<file path="src/rtl/eep_pkg.sv">
`default_nettype none
// ============================================================================
// Module  : eep_pkg
// Brief   : Shared widths, data typedefs and fetch FSM encoding for eep_fetch.
// Revision: 1.0 - initial release
// ============================================================================
package eep_pkg;

  localparam int C_REG_WIDTH   = 16;
  localparam int C_INSTR_WIDTH = 16;

  typedef logic [C_REG_WIDTH-1:0]   reg_t;
  typedef logic [C_INSTR_WIDTH-1:0] instr_t;

  typedef enum logic [1:0] {
    ST_IDLE = 2'd0,
    ST_RUN  = 2'd1,
    ST_HALT = 2'd2
  } fetch_state_t;

endpackage
`default_nettype wire

</file>
<file path="src/rtl/eep_fetch_fifo.sv">
`default_nettype none
// ============================================================================
// Module  : eep_fetch_fifo
// Brief   : Two-entry shift FIFO; slot 0 is always the head, so the outputs
//           come straight from a register.
// Revision: 1.0 - initial release
// ============================================================================
module eep_fetch_fifo #(
  parameter int WIDTH = 32
) (
  input  logic             clk,
  input  logic             rst_n,
  input  logic             flush,
  input  logic             push,
  input  logic             pop,
  input  logic [WIDTH-1:0] din,
  output logic [WIDTH-1:0] dout,
  output logic [1:0]       count
);

  logic [WIDTH-1:0] r_mem0;
  logic [WIDTH-1:0] r_mem1;
  logic [1:0]       r_count;
  logic             w_pop;
  logic             w_push;
  logic [1:0]       w_wr_idx;

  assign w_pop    = pop && (r_count != 2'd0);
  assign w_push   = push && ((r_count != 2'd2) || w_pop);
  assign w_wr_idx = r_count - {1'b0, w_pop};

  always_ff @(posedge clk or negedge rst_n) begin
    if (!rst_n) begin
      r_mem0  <= '0;
      r_mem1  <= '0;
      r_count <= 2'd0;
    end else if (flush) begin
      r_count <= 2'd0;
    end else begin
      if (w_pop) begin
        r_mem0 <= r_mem1;
      end
      // A write into slot 0 must win over the shift above.
      if (w_push) begin
        if (w_wr_idx == 2'd0) begin
          r_mem0 <= din;
        end else begin
          r_mem1 <= din;
        end
      end
      case ({w_push, w_pop})
        2'b10:   r_count <= r_count + 2'd1;
        2'b01:   r_count <= r_count - 2'd1;
        default: r_count <= r_count;
      endcase
    end
  end

  assign dout  = r_mem0;
  assign count = r_count;

endmodule
`default_nettype wire

</file>
<file path="src/rtl/eep_fetch.sv">
`default_nettype none
// ============================================================================
// Module  : eep_fetch
// Brief   : Instruction fetch unit with a synchronous ROM and 2-entry buffer.
//           Optional perf counters enabled by macro EEP_FETCH_PERF_EN.
// Revision: 1.0 - initial release
// ============================================================================
module eep_fetch
  import eep_pkg::*;
#(
  parameter int                   REG_WIDTH   = C_REG_WIDTH,
  parameter int                   INSTR_WIDTH = C_INSTR_WIDTH,
  parameter logic [REG_WIDTH-1:0] RESET_PC    = '0
) (
  input  logic                   clk,
  input  logic                   rst_n,
  output logic [REG_WIDTH-1:0]   pc,
  input  logic [INSTR_WIDTH-1:0] rom_data,
  input  logic                   br_valid,
  input  logic [REG_WIDTH-1:0]   br_target,
  input  logic                   halt,
  output logic                   instr_valid,
  input  logic                   instr_ready,
  output logic [INSTR_WIDTH-1:0] instr,
  output logic [REG_WIDTH-1:0]   instr_pc
`ifdef EEP_FETCH_PERF_EN
  ,
  output logic [31:0]            fetch_count,
  output logic [31:0]            stall_count
`endif
);

  localparam int                   C_ENTRY_W = INSTR_WIDTH + REG_WIDTH;
  localparam logic [REG_WIDTH-1:0] C_PC_ONE  = {{(REG_WIDTH-1){1'b0}}, 1'b1};

  fetch_state_t         r_state;
  logic [REG_WIDTH-1:0] r_pc;
  logic [REG_WIDTH-1:0] r_inflight_pc;
  logic                 r_inflight;
  logic                 w_pop;
  logic                 w_push;
  logic                 w_issue;
  logic [1:0]           w_count;
  logic [C_ENTRY_W-1:0] w_head;

  // A redirect kills this edge's pop, push and issue so nothing stale survives.
  assign w_pop   = instr_valid && instr_ready && !br_valid;
  assign w_push  = r_inflight && !br_valid;
  assign w_issue = (r_state == ST_RUN) && !br_valid && !halt &&
                   (({1'b0, w_count} + {2'b00, r_inflight}) < (3'd2 + {2'b00, w_pop}));

  always_ff @(posedge clk or negedge rst_n) begin
    if (!rst_n) begin
      r_state       <= ST_IDLE;
      r_pc          <= RESET_PC;
      r_inflight    <= 1'b0;
      r_inflight_pc <= '0;
    end else begin
      r_inflight <= w_issue;
      if (w_issue) begin
        r_inflight_pc <= r_pc;
        r_pc          <= r_pc + C_PC_ONE;
      end
      if (br_valid) begin
        r_pc    <= br_target;
        r_state <= ST_RUN;
      end else begin
        case (r_state)
          ST_IDLE: r_state <= ST_RUN;
          ST_RUN:  if (halt) r_state <= ST_HALT;
          default: r_state <= r_state;
        endcase
      end
    end
  end

  eep_fetch_fifo #(
    .WIDTH (C_ENTRY_W)
  ) u_fifo (
    .clk   (clk),
    .rst_n (rst_n),
    .flush (br_valid),
    .push  (w_push),
    .pop   (w_pop),
    .din   ({rom_data, r_inflight_pc}),
    .dout  (w_head),
    .count (w_count)
  );

  assign pc          = r_pc;
  assign instr_valid = (w_count != 2'd0);
  assign instr       = w_head[C_ENTRY_W-1 -: INSTR_WIDTH];
  assign instr_pc    = w_head[REG_WIDTH-1:0];

`ifdef EEP_FETCH_PERF_EN
  always_ff @(posedge clk or negedge rst_n) begin
    if (!rst_n) begin
      fetch_count <= 32'd0;
      stall_count <= 32'd0;
    end else begin
      if (w_issue) fetch_count <= fetch_count + 32'd1;
      if (instr_valid && !instr_ready) stall_count <= stall_count + 32'd1;
    end
  end
`endif

endmodule
`default_nettype wire

</file>
<file path="config.mk">
export PLATFORM = ihp-sg13g2
export DESIGN_NAME = eep_fetch
export DESIGN_NICKNAME = d
export VERILOG_FILES = /design/src/rtl/eep_pkg.sv /design/src/rtl/eep_fetch_fifo.sv /design/src/rtl/eep_fetch.sv
export SDC_FILE = /design/constraint.sdc
export NUM_CORES = 1
export LEC_CHECK = 0
export BUFFER_PORTS_ARGS = -buffer_cell sg13g2_buf_2
export CORE_ASPECT_RATIO = 1.2
export CORE_UTILIZATION = 40
export CTS_BUF_LIST = sg13g2_buf_2
export CTS_CLUSTER_DIAMETER = 30
export DETAILED_ROUTE_END_ITERATION = 10
export GPL_TIMING_DRIVEN = 0
export HOLD_SLACK_MARGIN = 0.03
export SLEW_MARGIN = 15
export SYNTH_ARGS = -nofsm -noshare
export SYNTH_HDL_FRONTEND = slang
export SYNTH_SLANG_ARGS = --single-unit
export TNS_END_PERCENT = 5
</file>
<file path="constraint.sdc">
create_clock -name clk -period 2.7 [get_ports clk]
set_input_delay 0.405 -clock clk [delete_from_list [all_inputs] [get_ports clk]]
set_output_delay 0.405 -clock clk [all_outputs]
set_load 0.005 [all_outputs]
</file>
==> impl_metrics.env, run 1 <==
export IMPL_status="finished, violations left"
export IMPL_violations="max-fanout violations"
export IMPL_port_buffers=85
export IMPL_h_tree_depth=4
export IMPL_fp_dieW_um=167
export IMPL_drv_fanout=1
export IMPL_dieHeight_um=194
export IMPL_cp_max_fo=8
export IMPL_drv_slew=0
export IMPL_routedWlPerCell_um=28.8
export IMPL_final_layout_size_suffix_gt1_share_pct=19.2
export IMPL_worst_setup_path_start_kind="register"
export IMPL_max_freq_mhz=592
export IMPL_taps=0
export IMPL_dieArea_mm2=0.0323
export IMPL_ctsResizeCount=0
export IMPL_path_class="register to register"
export IMPL_layout_cells_non_filler=583
export IMPL_cts_sinks=101
export IMPL_numCtsBuffers=17
export IMPL_cp_required_ns=2.93
export IMPL_synthFlopType="dfrbpq_1"
export IMPL_fin_ws_ns=1.01
export IMPL_ys_seq_area_share_pct=59.1
export IMPL_synth_nets=464
export IMPL_ys_ff_latch=101
export IMPL_place_inst=555
export IMPL_grt_usage_pct=7.22
export IMPL_drc=0
export IMPL_grt_pass1_vias=3826
export IMPL_ctsRootBufferMaster="buf_2"
export IMPL_relSlewSlack_pct=88.1
export IMPL_num_vias=3587
export IMPL_grt_setup_unrepaired="false"
export IMPL_total_leakage_power_nw=716
export IMPL_gp_congestion=0.530
export IMPL_ant_nets=0
export IMPL_fin_area_mm2=0.00967
export IMPL_p_per_area_mw_per_mm2=352
export IMPL_clock_skew_final_ns=0.00973
export IMPL_netlist_instances=427
export IMPL_firstDrtPassIters=4
export IMPL_synth_warnings=1
export IMPL_arrival_ns=1.92
export IMPL_min_period_over_period_pct=62.6
export IMPL_grt_pass1_wl_um=26000
export IMPL_drtIter0Drc=110
export IMPL_fin_crit_ns=1.69
export IMPL_synth_cell_types=27
export IMPL_cts_tree="built"
export IMPL_drt_wl_total_um=16800
export IMPL_syn2layout_area_growth_pct=15.5
export IMPL_grt_ovfl_total=0
export IMPL_worst_slew_pin_slew_ns=0.299
export IMPL_netlist_area_mm2=0.00838
export IMPL_viasPerCell=6.15
export IMPL_final_fill_count=1198
export IMPL_setup_viol_count_final=0
export IMPL_post_place_ws_ns=0.734
export IMPL_hpwl_um=13000
export IMPL_rows=41
export IMPL_coreArea_mm2=0.0204
export IMPL_ir_worst_vdd_uv=7110
export IMPL_fin_setup_tns_ns=0
export IMPL_diodes=0
export IMPL_whs_path_depth=3
export IMPL_antenna_found_initial=0
export IMPL_reg2reg_depth=10
export IMPL_placed_cell_area_mm2=0.00946
export IMPL_clock_latency_ns=0.35
export IMPL_cp_end_kind="register"
export IMPL_synth_avg_cell_area_um2=19.6
export IMPL_cts_buffer_depth=2
export IMPL_maxCapViolCount=0
export IMPL_grt_max_degree=17
export IMPL_hp_class="primary input to register"
export IMPL_start_util_pct=41.1
export IMPL_finalHoldViolCount=0
export IMPL_postCtsHoldBufs=0
export IMPL_path_clk_slew_ns=0.08
export IMPL_fin_util_pct=47.5
export IMPL_cts_post_setup_buffers_inserted=0
export IMPL_ios=86
export IMPL_nets=611
[through the flow]
stage	hold WS, ns	power (mW)
2_1_floorplan	0.272	2.75
3_3_place_gp	0.286	2.98
3_5_place_dp	0.291	3.01
4_1_cts	0.183	3.43
5_1_grt	0.153	3.55
6_report	0.211	3.41
[worst paths after layout]
| path | slack [ns] | startpoint | end |
|---|---|---|---|
| min in group asynchronous | 0.55 | rst_n | u_fifo.dout[9]$_DFFE_PN0N_ |
| max reg2reg | 1.01 | u_fifo.count[1]$_DFFE_PN0P_ | r_inflight_pc[2]$_DFFE_PN0P_ |
| max | 1.01 | u_fifo.count[1]$_DFFE_PN0P_ | r_inflight_pc[2]$_DFFE_PN0P_ |
| min reg2reg | 0.30 | r_inflight_pc[6]$_DFFE_PN0P_ | u_fifo.dout[6]$_DFFE_PN0N_ |
| max in group asynchronous | 1.55 | rst_n | u_fifo.dout[17]$_DFFE_PN0N_ |
| min | 0.21 | br_target[0] | pc[0]$_DFFE_PN0P_ |
[report_power, final]
group | internal, mW | total (mW) | switching (mW)
logic | 0.273 | 0.482 | 0.209
clock network | 0.136 | 0.447 | 0.311
registers | 2.36 | 2.48 | 0.116
[sequential cells by signal, indices dropped and copies added, names as in the netlist]
register	flops
pc	16
r_inflight	1
r_inflight_pc	16
r_state	2
u_fifo.count	2
u_fifo.dout	32
u_fifo.r_mem1	32
[layout make-up]
type	count	area [um^2]	area share, %
plain buffers	28	259	2.68
clock buffers	17	154	1.59
clock inverters	11	59.9	0.619
inverters	11	72.6	0.750
multi-input cells	287	3100	32.0
flip-flops and latches	101	4950	51.1
repair buffers	128	1080	11.2
[Yosys cell counts, types with 4 or more instances]
cell type	n	share of area [%]
o21ai_1	47	5.1
mux2_1	54	12
nand2b_1	8	0.87
nor2b_1	34	3.7
a22oi_1	9	1.2
nor2_1	12	1.0
xnor2_1	7	1.2
nor4_1	8	1.0
nand2_1	43	3.7
buf_2	5	0.54
inv_1	10	0.65
buf_1	19	1.6
or2_1	4	0.43
dfrbpq_1	101	59
nor3_1	8	0.87
a21oi_1	39	4.2
[per-layer routing]
layer	share of wire (%)	GRT usage, %	vias up	wire length (um)
Metal4	0.58	0	0	98
Metal2	54	18.1	1685	8970
Metal1	-	-	1866	-
Metal5	0	0	-	0
Metal3	46	11.6	36	7690
[worst max-delay path, stage by stage, from the launching register on]
cell and delay (ns):
dfrbpq_1 0.19, buf_4 0.07, buf_1 0.13, o21ai_1 0.09
nand3b_1 0.29, or2_1 0.17, buf_4 0.10, inv_8 0.04
buf_8 0.07, buf_1 0.21, mux2_1 0.21
[layout by cell type (no fill, tap or decap)]
cell type	netlist	routed
inv_8	1	1
nand2b_1	8	8
nor2b_1	34	34
o21ai_1	47	47
a21o_1	1	1
and4_1	1	1
nand3_1	2	2
buf_4	2	2
or3_1	2	2
inv_1	10	21
nor2_1	12	12
nor4_1	8	8
nand3b_1	2	2
buf_2	5	107
buf_8	2	2
a22oi_1	9	9
nand2_1	43	43
nor3_1	8	8
xor2_1	1	1
nand4_1	3	3
dfrbpq_1	101	101
buf_1	19	62
or2_1	4	4
mux2_1	54	54
xnor2_1	7	7
and2_1	2	2
a21oi_1	39	39
[cells by family after synthesis]
group | count (synthesis) | synth area share, %
AND/OR/NAND/NOR | 129 | 13.3
buffers and inverters | 39 | 3.96
flip-flops | 101 | 59.1
AO/OA/AOI/OAI | 96 | 10.6
multiplexers | 54 | 11.7
XOR/XNOR | 8 | 1.39
Power figures use the tool's default switching activity.
==> run 2, diff against run 1 <==
clock period = 1.7 ns   (was 2.7 ns; I/O delays follow)
==> impl_metrics.env, run 2 (synthesized netlist as in run 1, its figures left out) <==
export IMPL_status="finished, violations left"
export IMPL_violations="max-fanout violations"
export IMPL_dieArea_mm2=0.0323
export IMPL_crit_path_frequent_cell="buf_1"
export IMPL_final_layout_size_suffix_gt1_share_pct=19.9
export IMPL_drv_slew=0
export IMPL_nets=630
export IMPL_hpwl_um=13000
export IMPL_cp_end_kind="register"
export IMPL_port_buffers=85
export IMPL_ios=86
export IMPL_fin_area_mm2=0.0100
export IMPL_h_tree_depth=4
export IMPL_wl_metal2_um=8920
export IMPL_syn2layout_area_growth_pct=19.4
export IMPL_final_fill_count=1182
export IMPL_finalHoldViolCount=0
export IMPL_diodes=0
export IMPL_path_class="register to register"
export IMPL_grt_pass1_wl_um=26000
export IMPL_path_buf_inv=6
export IMPL_worst_setup_path_start_kind="register"
export IMPL_fin_crit_ns=1.53
export IMPL_grt_max_degree=17
export IMPL_antenna_found_initial=0
export IMPL_hp_class="primary input to register"
export IMPL_grt_pass1_vias=3826
export IMPL_critPathTopFamily="buffers and inverters"
export IMPL_cts_sinks=101
export IMPL_drv_fanout=1
export IMPL_cts_buffer_depth=2
export IMPL_grt_ovfl_total=0
export IMPL_maxCapViolCount=0
export IMPL_gp_congestion=0.530
export IMPL_numCtsBuffers=17
export IMPL_grt_setup_unrepaired="true"
export IMPL_total_leakage_power_nw=701
export IMPL_p_per_area_mw_per_mm2=544
export IMPL_viasPerCell=6.10
export IMPL_worst_slew_pin_slew_ns=0.291
export IMPL_clock_skew_final_ns=0.0125
export IMPL_path_clk_slew_ns=0.08
export IMPL_routedWlPerCell_um=28.1
export IMPL_fin_util_pct=49.1
export IMPL_ir_worst_vdd_uv=12100
export IMPL_drt_wl_total_um=16900
export IMPL_placed_cell_area_mm2=0.00946
export IMPL_ctsRootBufferMaster="buf_2"
export IMPL_cp_startpoint="u_fifo.count[1]$_DFFE_PN0P_"
export IMPL_drc=0
export IMPL_cp_required_ns=1.92
export IMPL_cts_tree="built"
export IMPL_grt_usage_pct=7.22
export IMPL_critPathSlowestCell="dfrbpq_1"
export IMPL_num_vias=3672
export IMPL_clock_latency_ns=0.35
export IMPL_fin_ws_ns=0.167
export IMPL_firstDrtPassIters=6
export IMPL_metal3_length_um=7710
export IMPL_start_util_pct=41.1
export IMPL_cp_max_fo=8
export IMPL_post_place_ws_ns=-0.116
export IMPL_max_freq_mhz=652
export IMPL_coreArea_mm2=0.0204
export IMPL_layout_commonest_cell="buf_2"
export IMPL_taps=0
export IMPL_cpPeakStageDelay_ns=0.20
export IMPL_holdCritStartpoint="rom_data[7]"
export IMPL_min_period_over_period_pct=90.2
export IMPL_reg2reg_from="u_fifo.count[1]$_DFFE_PN0P_"
export IMPL_relSlewSlack_pct=88.4
export IMPL_rows=41
export IMPL_ant_nets=0
export IMPL_fp_dieW_um=167
export IMPL_setup_viol_count_final=0
export IMPL_final_cell_mix="buf_2 (113), dfrbpq_1 (101), buf_1 (58), mux2_1 (54), o21ai_1 (47)"
export IMPL_total_power_mw=5.44
export IMPL_metal4WireLength_um=252
export IMPL_drtIter0Drc=144
export IMPL_crit_chain="buf_4, buf_1, or2_1, and2_1, buf_1, buf_2, buf_1, buf_1, a21oi_1, o21ai_1"
export IMPL_final_hold_worst_slack_ns=0.0794
export IMPL_arrival_ns=1.75
export IMPL_dieHeight_um=194
run 2: cell types whose count changed in the layout (fill, tap and decap cells not counted):
cell           before  now
dlygate4sd3_1       0   17
nor4_2              0    2
nor4_1              8    6
buf_1              62   58
buf_2             107  113
run 2: per-layer routing:
metal	vias up	share of wire, %	global-route usage (%)
Metal5	-	0.036	0
Metal4	2	1.5	0
Metal3	49	46	11.6
Metal2	1719	53	18.1
Metal1	1902	-	-
run 2: per-stage QoR:
| step | TNS (ns) | cells |
|---|---|---|
| 3_3_place_gp | -1.59 | 512 |
| 5_1_grt | -0.00812 | 602 |
| 3_5_place_dp | -2.12 | 555 |
| 2_1_floorplan | 0 | 427 |
| 6_report | 0 | 602 |
| 4_1_cts | 0 | 583 |
run 2: final cells by class:
cell class	count	area (um^2)	share of cell area [%]
multi-input combinational	287	3120	31.2
inverter	11	72.6	0.726
timing repair buffer	147	1390	13.9
clock inverter	11	59.9	0.599
buffer	28	259	2.59
sequential	101	4950	49.5
clock buffer	17	154	1.54
run 2: worst min-delay path: stages:
cell	delay, ns
buf_2	0.06
nand2_1	0.03
o21ai_1	0.04
run 2: repair_timing:
| item | CTS | global route |
|---|---|---|
| hold endpoints to repair | 0 | 17 |
| hold buffers | 0 | 17 |
| setup endpoints to repair | 0 | 47 |
| setup buffers | 0 | 2 |
| gates resized for setup | 0 | 8 |
run 2: path summary, 6_finish.rpt:
kind,to,slack [ns],cells past startpoint
setup / recovery,u_fifo.dout[0]$_DFFE_PN0N_,0.17,10
hold / removal,u_fifo.dout[23]$_DFFE_PN0N_,0.08,3
setup reg to reg,u_fifo.dout[0]$_DFFE_PN0N_,0.17,10
hold reg to reg,u_fifo.dout[6]$_DFFE_PN0N_,0.30,2
max in group asynchronous,u_fifo.dout[23]$_DFFE_PN0N_,0.70,5
min in group asynchronous,u_fifo.dout[9]$_DFFE_PN0N_,0.40,3
run 2: where the power goes:
| part | internal, mW | total [mW] | switching (mW) |
|---|---|---|---|
| Sequential | 3.75 | 3.94 | 0.185 |
| Combinational | 0.457 | 0.794 | 0.337 |
| Clock | 0.215 | 0.710 | 0.494 |
==> run 3, diff against run 2 <==
CORE_ASPECT_RATIO = 0.9   (was 1.2)
PLACE_DENSITY = 0.61   (was unset)
clock period = 1.5 ns   (was 1.7 ns; I/O delays follow)
==> impl_metrics.env, run 3 (synthesized netlist as in run 1, its figures left out) <==
export IMPL_power_frac_comb_pct=14.8
export IMPL_fin_area_mm2=0.0102
export IMPL_finalHoldViolCount=0
export IMPL_ir_worst_vdd_uv=4740
export IMPL_clkPwrFrac_pct=13.0
export IMPL_final_fill_count=1157
export IMPL_start_util_pct=41.6
export IMPL_firstDrtPassIters=4
export IMPL_ant_nets=0
export IMPL_swShare_pct=18.6
export IMPL_numCtsBuffers=17
export IMPL_final_layout_size_suffix_gt1_share_pct=23.0
export IMPL_cp_max_fo=8
export IMPL_crit_chain="buf_4, buf_2, a21oi_1, o21ai_1, or2_1, buf_4, inv_8, buf_8, buf_2, xnor2_1, o21ai_1"
export IMPL_p_sw_mw=1.15
export IMPL_gp_congestion=0.516
export IMPL_num_vias=3612
export IMPL_cp_end_kind="register"
export IMPL_path_clk_slew_ns=0.09
export IMPL_grt_pass1_wl_um=26700
export IMPL_path_class="register to register"
export IMPL_clock_skew_final_ns=0.0128
export IMPL_fin_setup_tns_ns=0
export IMPL_cp_startpoint="u_fifo.count[1]$_DFFE_PN0P_"
export IMPL_final_cell_mix="buf_2 (120), dfrbpq_1 (99), mux2_1 (54), o21ai_1 (47), nand2_1 (43)"
export IMPL_routedWlPerCell_um=28.0
export IMPL_layout_commonest_cell="buf_2"
export IMPL_relSlewSlack_pct=90.1
export IMPL_layout_cells_non_filler=608
export IMPL_ios=86
export IMPL_p_per_area_mw_per_mm2=604
export IMPL_pwr_share_seq_pct=72.2
export IMPL_multi_input_area_mm2=0.00314
export IMPL_status="finished, violations left"
export IMPL_cpPeakStageDelay_ns=0.20
export IMPL_grt_setup_unrepaired="false"
export IMPL_grt_usage_pct=7.29
export IMPL_holdCritStartpoint="br_target[12]"
export IMPL_drtIter0Drc=167
export IMPL_grt_pass1_vias=3935
export IMPL_whs_path_depth=3
export IMPL_drt_wl_total_um=17000
export IMPL_hpwl_um=13000
export IMPL_diodes=0
export IMPL_setup_viol_count_final=0
export IMPL_drv_slew=0
export IMPL_ctsRootBufferMaster="buf_2"
export IMPL_cts_sinks=101
export IMPL_max_freq_mhz=722
export IMPL_hp_class="primary input to register"
export IMPL_drc=0
export IMPL_r2r_slack_ns=0.11
export IMPL_r2r_end="pc[0]$_DFFE_PN0P_"
export IMPL_rows=35
export IMPL_critPathSlowestCell="dfrbpq_1"
export IMPL_min_period_over_period_pct=92.4
export IMPL_cts_tree="built"
export IMPL_reg2reg_depth=11
export IMPL_power_internal_mw=5.03
export IMPL_cts_buffer_depth=2
export IMPL_grt_ovfl_total=0
export IMPL_taps=0
export IMPL_arrival_ns=1.60
export IMPL_place_inst=555
export IMPL_clock_latency_ns=0.34
export IMPL_worst_setup_path_start_kind="register"
export IMPL_dieArea_mm2=0.0323
export IMPL_viasPerCell=5.94
export IMPL_grt_max_degree=17
export IMPL_fp_dieW_um=188
export IMPL_total_leakage_power_nw=675
export IMPL_nets=636
export IMPL_maxCapViolCount=0
export IMPL_min_to="pc[12]$_DFFE_PN0P_"
export IMPL_total_power_mw=6.18
export IMPL_cp_required_ns=1.72
export IMPL_dieHeight_um=172
export IMPL_h_tree_depth=4
export IMPL_violations="max-fanout violations"
export IMPL_placed_cell_area_mm2=0.00946
export IMPL_drv_fanout=1
export IMPL_syn2layout_area_growth_pct=22.2
export IMPL_coreArea_mm2=0.0201
export IMPL_worst_slew_pin_slew_ns=0.248
export IMPL_antenna_found_initial=0
export IMPL_port_buffers=85
export IMPL_reg2reg_from="u_fifo.count[1]$_DFFE_PN0P_"
export IMPL_fin_crit_ns=1.39
export IMPL_fin_util_pct=50.9
export IMPL_seq_area_mm2=0.00495
## run 3: power by group through the flow
| stage | Sequential (mW) | Combinational, mW | Clock (mW) |
|---|---|---|---|
| 3_3_place_gp | 4.54 | 0.831 | 0 |
| 6_report | 4.47 | 0.912 | 0.807 |
| 2_1_floorplan | 4.49 | 0.460 | 0 |
| 5_1_grt | 4.50 | 1.01 | 0.935 |
| 4_1_cts | 4.47 | 0.892 | 0.837 |
| 3_5_place_dp | 4.54 | 0.870 | 0 |
## run 3: worst max path at each step
stage | end | slack, ns | cells after the start
CTS | pc[3]$_DFFE_PN0P_ | -0.02 | 10
finish | pc[0]$_DFFE_PN0P_ | 0.11 | 11
global route | pc[15]$_DFFE_PN0P_ | 0.004 | 10
global placement | u_fifo.r_mem1[27]$_DFFE_PN0P_ | -0.22 | 1
detailed placement | u_fifo.dout[11]$_DFFE_PN0N_ | -0.27 | 10
floorplan | pc[14]$_DFFE_PN0P_ | 0.34 | 8
## run 3: critical path: cells and delay by family, from the launching register on
kind	cells	cell delay, ns
buf+inv	6	0.55
xor+xnor	1	0.12
compound gates	3	0.27
simple gates	1	0.12
flops	1	0.20
## run 3: layout make-up
class	instances	area share, %
Multi-Input combinational cell	287	30.7
Clock inverter	11	0.585
Inverter	11	0.709
Sequential cell	101	48.4
Timing Repair Buffer	153	15.6
Clock buffer	17	1.51
Buffer	28	2.55
## run 3: timing repair
action                                 CTS  global route
hold buffers                             6            17
endpoints found under the hold margin    6            21
setup endpoints to repair               49            74
setup buffers                            2             0
resized for setup                       15            24
pin swaps                                2             1
## run 3: per-stage QoR
step | hold WS (ns) | setup WS, ns
global placement | 0.290 | -0.223
global route | 0.0349 | 0.00415
finish | 0.0891 | 0.114
floorplan | 0.272 | 0.335
CTS | 0.0306 | -0.0156
detailed placement | 0.294 | -0.269
## run 3: metal layers
| metal | wire (um) | vias to the layer above | track usage, % |
|---|---|---|---|
| Metal2 | 8310 | 1661 | 17.2 |
| Metal5 | 0 | - | 0 |
| Metal4 | 288 | 0 | 0 |
| Metal3 | 8420 | 43 | 12.6 |
| Metal1 | - | 1908 | - |
